File: config.mk
export PLATFORM = asap7
export DESIGN_NAME = shiftreg_vld
export DESIGN_NICKNAME = d
export VERILOG_FILES = /design/src/rtl/shiftreg_vld.sv
export SDC_FILE = /design/constraint.sdc
export NUM_CORES = 1
export LEC_CHECK = 0
export BUFFER_PORTS_ARGS = -buffer_cell BUFx2_ASAP7_75t_R
export CORE_MARGIN = 1
export CORE_UTILIZATION = 40
export CORNER = TC
export DETAILED_ROUTE_END_ITERATION = 8
export GPL_TIMING_DRIVEN = 1
export REMOVE_ABC_BUFFERS = 1
export SETUP_SLACK_MARGIN = 30.0
export SKIP_CTS_REPAIR_TIMING = 1
export SLEW_MARGIN = 40
export SYNTH_ARGS = -nofsm -noshare
export SYNTH_HDL_FRONTEND = slang
export SYNTH_SLANG_ARGS = --single-unit
File: constraint.sdc
# times in ps, capacitances in fF
create_clock -name clk -period 252 [get_ports clk]
set_input_delay 12.6 -clock clk [delete_from_list [all_inputs] [get_ports clk]]
set_output_delay 12.6 -clock clk [all_outputs]
set_load 5 [all_outputs]
File: src/rtl/shiftreg_vld.sv
// Valid-qualified, clock-enabled, multi-channel delay line with runtime latency (0..MAX_SHIFT).
// Optional occupancy counter: define SHIFTREG_VLD_OCC_EN; otherwise occ_o is tied to 0.
module shiftreg_vld #(
   parameter int MAX_SHIFT = 8,
   parameter int DATA_W    = 64,
   parameter int N_CH      = 1,
   parameter     USE_SHR   = "true",
   localparam int SEL_W    = $clog2(MAX_SHIFT + 1),
   localparam int W        = N_CH * DATA_W
) (
   input  logic             clk,
   input  logic             rst,
   input  logic             ce_i,
   input  logic             flush_i,
   input  logic [SEL_W-1:0] shift_sel_i,
   input  logic             valid_i,
   input  logic [W-1:0]     data_i,
   output logic             valid_o,
   output logic [W-1:0]     data_o,
   output logic [SEL_W-1:0] occ_o,
   output logic             busy_o
);

   if (MAX_SHIFT < 1) begin : g_bad_param
      $error("shiftreg_vld: MAX_SHIFT must be >= 1");
   end

   function automatic logic [SEL_W-1:0] clamp_sel(input logic [SEL_W-1:0] s);
      return (s > SEL_W'(MAX_SHIFT)) ? SEL_W'(MAX_SHIFT) : s;
   endfunction

   logic [SEL_W-1:0]   sel_in, sel_act, sel_pend, tap_idx;
   logic [MAX_SHIFT:1] v, v_shift;
   logic [W-1:0]       tap_data;
   logic               bypass, v_tap, in_fire, live_zero, apply;

   assign sel_in  = clamp_sel(shift_sel_i);
   assign bypass  = (sel_act == '0);
   // Keep the tap index legal in bypass; the stage value is ignored then.
   assign tap_idx = bypass ? SEL_W'(1) : sel_act;
   assign v_tap   = v[tap_idx];
   assign v_shift = MAX_SHIFT'({v, valid_i});
   assign in_fire = ce_i & valid_i;

   assign busy_o  = (sel_pend != sel_act);
   assign apply   = busy_o & live_zero & ~in_fire;

   // Flush outranks a latency apply, which outranks a normal advance.
   always_ff @(posedge clk) begin
      // NOTE: sequential state uses non-blocking assignments so every flop samples pre-edge values.
      if (rst) begin
         v        <= '0;
         sel_act  <= sel_in;
         sel_pend <= sel_in;
      end else begin
         sel_pend <= sel_in;
         if (flush_i) begin
            v <= '0;
         end else if (apply) begin
            v       <= '0;
            sel_act <= sel_pend;
         end else if (ce_i) begin
            v <= v_shift;
         end
      end
   end

`ifdef SHIFTREG_VLD_OCC_EN
   logic [SEL_W-1:0] occ;

   always_ff @(posedge clk) begin
      if (rst || flush_i) begin
         occ <= '0;
      end else if (ce_i && !apply && !bypass) begin
         occ <= occ + SEL_W'(valid_i) - SEL_W'(v_tap);
      end
   end

   assign live_zero = (occ == '0);
   assign occ_o     = occ;
`else
   logic [MAX_SHIFT:1] in_range;

   always_comb begin
      // NOTE: default first so no path through this block can infer a latch.
      in_range = '0;
      for (int k = 1; k <= MAX_SHIFT; k++) begin
         in_range[k] = (SEL_W'(k) <= sel_act);
      end
   end

   assign live_zero = ~|(v & in_range);
   assign occ_o     = '0;
`endif

   if (USE_SHR == "true") begin : g_shreg
      (* shreg_extract = "yes" *) logic [W-1:0] d [1:MAX_SHIFT];

      // NOTE: data stages carry no reset; the valid bits alone qualify them, which keeps them SRL-friendly.
      always_ff @(posedge clk) begin
         if (ce_i) begin
            d[1] <= data_i;
            for (int k = 2; k <= MAX_SHIFT; k++) begin
               d[k] <= d[k-1];
            end
         end
      end

      assign tap_data = d[tap_idx];
   end else begin : g_flops
      (* shreg_extract = "no" *) logic [W-1:0] d [1:MAX_SHIFT];

      always_ff @(posedge clk) begin
         if (ce_i) begin
            d[1] <= data_i;
            for (int k = 2; k <= MAX_SHIFT; k++) begin
               d[k] <= d[k-1];
            end
         end
      end

      assign tap_data = d[tap_idx];
   end

   assign valid_o = ce_i & (bypass ? valid_i : v_tap);
   assign data_o  = bypass ? data_i : tap_data;

endmodule

==> results of run 1 <==
## cells by family after synthesis
kind of cell / Yosys count / synth area share
XOR/XNOR: 4 / 0.00174
other: 1 / 0.000119
AND/OR/NAND/NOR: 708 / 0.169
buffers and inverters: 573 / 0.0882
flip-flops: 528 / 0.418
AO/OA/AOI/OAI: 1169 / 0.323
## cells in the final DEF, fill, tap and decap left out, types with 5 or more instances in the layout
master,count
AO21x1,379
BUFx12f,14
BUFx3,106
AOI21x1,54
AND2x2,69
NAND2x1,509
OA211x2,110
OR3x1,30
AND3x1,18
BUFx16f,29
AND2x4,5
OA21x2,561
AOI22x1,9
INVx1,330
BUFx10,12
BUFx6f,79
NOR2x1,66
BUFx2,441
BUFx4f,11
DFFHQNx1,524
OAI22x1,46
## sequential cells by signal, summed over array words and instances (netlist names)
name / count
sel_pend: 4
sel_act: 4
g_shreg.d: 512
v: 8
## metrics by stage
| step | TNS [ps] | power [uW] | instance area (sq um) | setup slack (ps) | utilization |
|---|---|---|---|---|---|
| final | -11085 | 8510 | 432 | -166 | 0.472 |
| after global routing | -12137 | 8760 | 432 | -181 | 0.472 |
| after CTS | -11865 | 8270 | 401 | -182 | 0.438 |
| after detailed placement | -4372 | 6340 | 388 | -65.9 | 0.423 |
| after global placement | -4198 | 6310 | 388 | -66.7 | 0.423 |
| after floorplan | -215166 | 5540 | 351 | -1304 | - |
## worst min-delay path: cells and delay by family
| family | cells | cell delay, ps |
|---|---|---|
| buffers and inverters | 2 | 42 |
| AOI/OAI and AO/OA | 1 | 19 |
| and+or+nand+nor | 1 | 20 |
## power breakdown
part	leakage [uW]	total, uW	switching, uW	internal [uW]
sequential	0.120	3260	282	2980
combinational	0.238	3270	1580	1690
clock	0.0205	1980	897	1080
total	0.379	8510	2760	5750
## metal layers
| layer | vias up | part of all wire | global-route usage |
|---|---|---|---|
| M3 | 1110 | 0.50 | 0.182 |
| M2 | 14802 | 0.41 | 0.210 |
| M4 | 137 | 0.067 | 0.0132 |
| M5 | 0 | 0.020 | 0.0141 |
| M6 | 0 | 0 | 0 |
| M7 | - | 0 | 0 |
| M1 | 10689 | - | - |
## layout make-up
type,count,area (sq um)
repair buffers,649,59.1
flip-flops and latches,528,154
clock buffers,51,13.0
well taps,281,8.19
inverters,333,14.7
fillers,4566,484
tie cells,4,0.175
clock inverters,5,0.437
multi-input cells,1881,183
## final timing paths
check	endpoint	cells past startpoint	slack, ps	from
setup reg to reg	sel_act[0]	7	-65	sel_act[1]
setup / recovery	data_o[47]	5	-166	sel_act[2]
hold / removal	g_shreg.d[1][10]	4	-1	ce_i
hold reg to reg	g_shreg.d[5][24]	2	53	g_shreg.d[4][24]
==> flow_summary.yaml, run 1 <==
detailed_routing:
  m4_length_um: 542
  vias_per_cell: 7.16
  wirelength_mm: 8.09
  drc: 0
  drtIter0Drc: 432
  dr.pass1.iters: 4
  via_count: 26738
  wl_m2_mm: 3.33
  wl_per_cell_um: 2.17
  wl_m3_mm: 4.06
  ant_nets: 0
cts:
  htree_num_levels: 1
  cts_tree: "done"
  clk_path_buf_depth: 3
  root_buffer: "BUFx8"
  path_clk_slew_ps: 20
  cts_made_buffers: 31
  clock_latency_ps: 103
  cts.sinks: 528
cells_and_area:
  layout-drive-gt1-share: 0.425
  fin_nets: 3501
  fin_cells: 3732
  area_delta_synth_final_pct: 17.3
  diodes: 0
logic_synthesis:
  synth-main-ff-cell: "DFFHQNx1"
  syn_area_per_cell_sq_um: 0.124
  synth_top_cell_area_share: 0.418
  synth_seq_cells: 528
  syn_inst: 2983
  async_flop_share: 0
  yosys.area.top_type: "DFFHQNx1"
  netlist_top_cells_count: "OA21x2 (561), DFFHQNx1 (528), NAND2x1 (512)"
  synthDistinctLibCells: 26
  yosysMostFrequentCell: "OA21x2"
  synth_seq_area_share: 0.418
  synthTopCellsByArea: "DFFHQNx1 (42%), OA21x2 (16%), NAND2x1 (12%)"
  syn-cell-area_sq_um: 369
  yosysWarnings: 9
timing:
  min_period_ps: 418
  fin_ws_ps: -166
  hold_ws_ps: -0.975
  fin_crit_sh: 1.66
  fin_worst_skew_ps: 10.6
  slew_headroom: 0.449
  finalSetupViolCount: 79
  hold_violations: 1
  fmax_ghz: 2.39
  drv_slew: 0
  tightest_slew_ps: 176
  rsz0062_at_grt: "true"
pwr:
  irDropWorstVdd_mv: 8.22
  power_density_mw_per_mm2: 19700
  power_leakage_uw: 0.379
critical_path:
  worstSetupEndpointType: "primary output"
  cp_cell_sequence: "BUFx4f -> BUFx6f -> OR3x1 -> OA211x2 -> BUFx2"
  crit_family: "flip-flops"
  cp_num_buf_inv: 3
  worstSetupStartpointType: "flop"
  cp.required_ps: 239
  path_class: "flop to primary output"
  cp.arrival_ps: 406
  worst_path_max_delay_cell: "DFFHQNx3"
  crit_path_max_incr_delay_ps: 83
  cp_max_fo: 45
global_routing:
  grt_pass1_vias: 23338
  grt_usage: 0.0867
  overflow: 0
  grt_pass1_wl_mm: 12.0
  grt_max_degree: 103
outcome:
  violations: "hold timing, setup timing"
  status: "finished, violations left"
placed_design:
  dp_hpwl_mm: 5.18
  io_buffer_count: 138
  gp_congestion: 0.558
  dpl.cell_count: 3316
floorplanning:
  rows: 112
  dieArea_sq_mm: 0.00105
  ios: 143
  core_area_sq_um: 916
  die_x_um: 32.4
  initial_core_util: 0.402
  fp.dieH_um: 32.4
run:
  max_cap_violations: 0
worst_hold_path:
  worstHoldPathType: "input pin to flop"
Power figures use the tool's default switching activity.
==> run 2: changes to the inputs <==
==> constraint.sdc (replaced) <==
# times in ps, capacitances in fF
create_clock -name clk -period 252 [get_ports clk]
set_input_delay 0 -clock clk [delete_from_list [all_inputs] [get_ports clk]]
set_output_delay 0 -clock clk [all_outputs]
set_load 5 [all_outputs]
==> run 2 against run 1 <==
  * The run ends with setup timing unresolved
  * Count of clock-buffer cells in the layout shrank 5
  * Non-clock buffer count is 81 higher
  * Register-to-register slack got worse by 23 ps
  * Via count is 1.8% higher
  * Critical path depth is 2 higher
  * Highest routed layer unchanged
  * Critical endpoint is now data_o[59]
  * Global-route usage up 0.15 points
  * Critical path type unchanged
  * Fmax grew 2.8%
  * Routed wire length grew 3.4%
==> flow_summary.yaml, run 2 (synthesized netlist as in run 1, its figures left out) <==
pwr:
  switching_power_uw: 2800
  power_density_mw_per_mm2: 19500
  p_int_uw: 5750
  p_clk_frac: 0.228
  seq_power_share: 0.381
  power_leakage_uw: 0.383
  irDropWorstVdd_mv: 7.20
  sw_frac_of_total: 0.327
  comb_power_share: 0.391
detailed_routing:
  wl_m2_mm: 3.36
  dr.pass1.iters: 4
  drc: 0
  drtIter0Drc: 475
  via_count: 27224
  wl_m3_mm: 4.27
  m4_length_um: 579
  wirelength_mm: 8.36
  wl_per_cell_um: 2.19
  vias_per_cell: 7.14
  ant_nets: 0
global_routing:
  grt_max_degree: 90
  grt_pass1_wl_mm: 12.2
  overflow: 0
  grt_pass1_vias: 23600
  grt_usage: 0.0882
floorplanning:
  rows: 112
  dieArea_sq_mm: 0.00105
  initial_core_util: 0.402
  ios: 143
  fp.dieH_um: 32.4
  core_area_sq_um: 916
  die_x_um: 32.4
critical_path:
  r2r_cells: 8
  reg2reg_to: "v[6]"
  path_class: "flop to primary output"
  cp.arrival_ps: 407
  worstSetupEndpointType: "primary output"
  worstSetupStartpointType: "flop"
  cp_max_fo: 28
  regToRegSetupSlack_ps: -89
  cp.required_ps: 252
  reg2reg_from: "sel_act[1]"
cells_and_area:
  final_cell_mix: "OA21x2 (561), DFFHQNx1 (524), NAND2x1 (510), BUFx2 (496), AO21x1 (379)"
  multi_input_area_sq_um: 183
  reg.largest.list: "g_shreg.d x512, v x8"
  fillCellCount: 4603
  largest_reg_flops: 512
  layout_commonest_cell: "OA21x2"
  top_register: "g_shreg.d"
  layout-drive-gt1-share: 0.438
  diodes: 0
  regArea_sq_um: 154
  fin_nets: 3582
  area_delta_synth_final_pct: 18.7
cts:
  cts_tree: "done"
  clk_path_buf_depth: 3
  cts_made_buffers: 31
  htree_num_levels: 1
  path_clk_slew_ps: 17
  root_buffer: "BUFx8"
  cts.sinks: 528
  clock_latency_ps: 105
worst_hold_path:
  hold_start: "ce_i"
  worstHoldPathType: "input pin to flop"
  holdPathStages: 5
  min_to: "g_shreg.d[7][47]"
timing:
  drv_slew: 0
  rsz0062_at_grt: "true"
  finalSetupViolCount: 78
  fin_ws_ps: -155
  fmax_ghz: 2.46
  min_period_ps: 407
  hold_ws_ps: 3.23
  hold_violations: 0
  tightest_slew_ps: 165
  fin_worst_skew_ps: 11.3
  fin_crit_sh: 1.61
  slew_headroom: 0.483
outcome:
  status: "finished, violations left"
  violations: "setup timing"
run:
  max_cap_violations: 0
placed_design:
  place_ws_ps: -55.7
  gp_congestion: 0.548
  dp_hpwl_mm: 5.13
  io_buffer_count: 138
[run 2: cell types whose count changed in the layout (fill, tap and decap cells not counted), sizes merged]
| cell | before | now |
|---|---|---|
| INV | 338 | 341 |
| BUF | 700 | 776 |
| CKINVDC | 0 | 1 |
[run 2: routing by layer]
layer	vias up	part of all wire	GRT usage
M3	1077	0.51	0.189
M1	10850	-	-
M6	0	0	0
M2	15166	0.40	0.209
M7	-	0	0
M4	131	0.069	0.0142
M5	0	0.017	0.0141
[run 2: area by class of cell]
class	instances	area share
multi-input combinational	1881	0.418
sequential	528	0.352
timing repair buffer	730	0.147
inverter	333	0.0335
clock buffer	46	0.0280
tap	281	0.0187
clock inverter	9	0.00240
tie	4	0.000400
[run 2: per-stage QoR]
stage	setup TNS [ps]	instance area (sq um)	utilization	total power, uW	instances
CTS	-11291	400	0.437	8250	3370
global placement	-3564	387	0.423	6320	3315
floorplan	-212545	351	-	5540	2746
global route	-11684	438	0.478	8820	3812
finish	-10692	438	0.478	8550	3812
detailed placement	-3742	387	0.423	6340	3315
[run 2: worst max path at each step]
| stage | slack, ps | from | to | depth (start not counted) |
|---|---|---|---|---|
| detailed placement | -56 | sel_act[3] | v[5] | 7 |
| global placement | -53 | sel_act[1] | data_o[17] | 8 |
| CTS | -169 | sel_act[1] | data_o[17] | 8 |
| floorplan | -1292 | sel_act[1] | valid_o | 5 |
| finish | -155 | sel_act[1] | data_o[59] | 7 |
| global route | -166 | sel_act[1] | data_o[21] | 8 |
[run 2: worst max-delay path, stage by stage, from the launching register on]
cell and delay [ps]:
DFFHQNx3 83, BUFx6f 29, AND3x4 33, BUFx12f 22
AO21x1 36, OA21x2 18, OA211x2 39, BUFx6f 22
[run 2: power groups by stage]
| stage | registers (uW) | clock network (uW) | logic (uW) |
|---|---|---|---|
| floorplan | 3420 | 0 | 2120 |
| global placement | 3340 | 0 | 2990 |
| detailed placement | 3340 | 0 | 3000 |
| CTS | 3270 | 1970 | 3010 |
| global route | 3280 | 2040 | 3500 |
| finish | 3260 | 1950 | 3340 |
==> run 3: changes to the inputs <==
CTS_BUF_LIST = BUFx8_ASAP7_75t_R   (was default)
==> run 3 against run 2 <==
  * Setup slack gained 15 ps
  * Critical endpoint is now data_o[14]
  * Cell count grew 0.21%
  * Highest routed layer unchanged
  * Clock skew shrank 4.5 ps
  * The flow still finishes with violations (setup timing)
  * Register-to-register slack gained 2 ps
==> flow_summary.yaml, run 3 (synthesized netlist as in run 1, its figures left out) <==
cts:
  path_clk_slew_ps: 14
  clk_path_buf_depth: 3
  clock_latency_ps: 92
  cts.sinks: 528
  root_buffer: "BUFx8"
  htree_num_levels: 3
  cts_tree: "done"
  cts_made_buffers: 69
timing:
  finalSetupViolCount: 78
  fin_worst_skew_ps: 6.81
  min_period_ps: 392
  setup_tns_ps: -9701
  tightest_slew_ps: 176
  fmax_ghz: 2.55
  hold_violations: 0
  slew_headroom: 0.450
  rsz0062_at_grt: "true"
  drv_slew: 0
  hold_ws_ps: 5.69
  fin_ws_ps: -140
  fin_crit_sh: 1.56
placed_design:
  gp_congestion: 0.548
  io_buffer_count: 138
  dp_hpwl_mm: 5.13
cells_and_area:
  layout_commonest_cell: "OA21x2"
  multi_input_area_sq_um: 183
  diodes: 0
  top_register: "g_shreg.d"
  largest_reg_flops: 512
  regArea_sq_um: 154
  fillCellCount: 4641
  layout-drive-gt1-share: 0.433
  area_delta_synth_final_pct: 18.6
  fin_nets: 3570
  reg.largest.list: "g_shreg.d x512, v x8"
  final_cell_mix: "OA21x2 (561), DFFHQNx1 (524), NAND2x1 (510), BUFx2 (444), AO21x1 (379)"
floorplanning:
  core_area_sq_um: 916
  ios: 143
  dieArea_sq_mm: 0.00105
  die_x_um: 32.4
  fp.dieH_um: 32.4
  initial_core_util: 0.402
  rows: 112
critical_path:
  worst_path_max_delay_cell: "DFFHQNx3"
  path_class: "flop to primary output"
  crit_family: "compound AO/OA/AOI/OAI gates"
  cp.arrival_ps: 392
  cp_cell_sequence: "BUFx3 -> BUFx6f -> BUFx6f -> AO21x1 -> OA211x2 -> OA21x2 -> AO21x1 -> BUFx2"
  cp_max_fo: 21
  crit_path_max_incr_delay_ps: 71
  worstSetupStartpointType: "flop"
  worstSetupEndpointType: "primary output"
  cp_num_buf_inv: 4
  cp.required_ps: 252
outcome:
  status: "finished, violations left"
  violations: "setup timing"
detailed_routing:
  wl_per_cell_um: 2.20
  vias_per_cell: 7.13
  drc: 0
  wirelength_mm: 8.41
  ant_nets: 0
  via_count: 27218
  drtIter0Drc: 412
  dr.pass1.iters: 4
global_routing:
  grt_pass1_vias: 23980
  overflow: 0
  grt_usage: 0.0904
  grt_max_degree: 90
  grt_pass1_wl_mm: 12.3
worst_hold_path:
  worstHoldPathType: "input pin to flop"
pwr:
  irDropWorstVdd_mv: 7.25
  power_density_mw_per_mm2: 19800
  p_total_uw: 8660
  power_leakage_uw: 0.382
run:
  max_cap_violations: 0
[run 3: cell types whose count changed in the layout (fill, tap and decap cells not counted), moves of 2 or more]
cell,delta
BUFx10,-4
BUFx12f,+3
BUFx16f,-28
BUFx2,-52
BUFx24,-2
BUFx3,-7
BUFx4f,-6
BUFx6f,+3
BUFx8,+79
INVx1,+24
INVx6,-2
[run 3: layer usage]
metal	wire, um	GRT usage	part of all wire
M2	3340	0.209	0.40
M3	4230	0.188	0.50
M4	629	0.0195	0.075
M5	203	0.0222	0.024
M6	0	0	0
M7	0	0	0
[run 3: power by group]
group	leakage, uW	total, uW	internal (uW)	switching [uW]
logic	0.242	3360	1750	1610
registers	0.120	3270	2990	280
clock network	0.0207	2030	1120	909
total	0.382	8660	5860	2800
[run 3: area by class of cell]
type	count	area share
Clock buffer	82	0.0328
Clock inverter	31	0.00353
Inverter	333	0.0335
Multi-Input combinational cell	1881	0.418
Sequential cell	528	0.352
Tap cell	281	0.0187
Tie cell	4	0.000400
Timing Repair Buffer	680	0.141
[run 3: worst min-delay path: cells and delay by family]
kind | cells | cell delay [ps]
buffers and inverters | 5 | 89
AOI/OAI and AO/OA | 1 | 18
[run 3: worst paths after layout]
check | startpoint | endpoint | slack [ps] | cells past startpoint
worst max-delay path | sel_act[0] | data_o[14] | -140 | 8
worst min-delay path | data_i[43] | g_shreg.d[1][43] | 6 | 6
worst max register to register | sel_act[1] | sel_act[0] | -86 | 9
worst min register to register | g_shreg.d[2][63] | g_shreg.d[2][63] | 55 | 1
[run 3: stage by stage]
step | utilization | worst slack [ps] | cells | cell area [sq um]
floorplan | - | -1292 | 2746 | 351
global placement | 0.423 | -52.8 | 3315 | 387
detailed placement | 0.423 | -55.7 | 3315 | 387
CTS | 0.440 | -158 | 3428 | 403
global route | 0.477 | -155 | 3820 | 437
finish | 0.477 | -140 | 3820 | 437
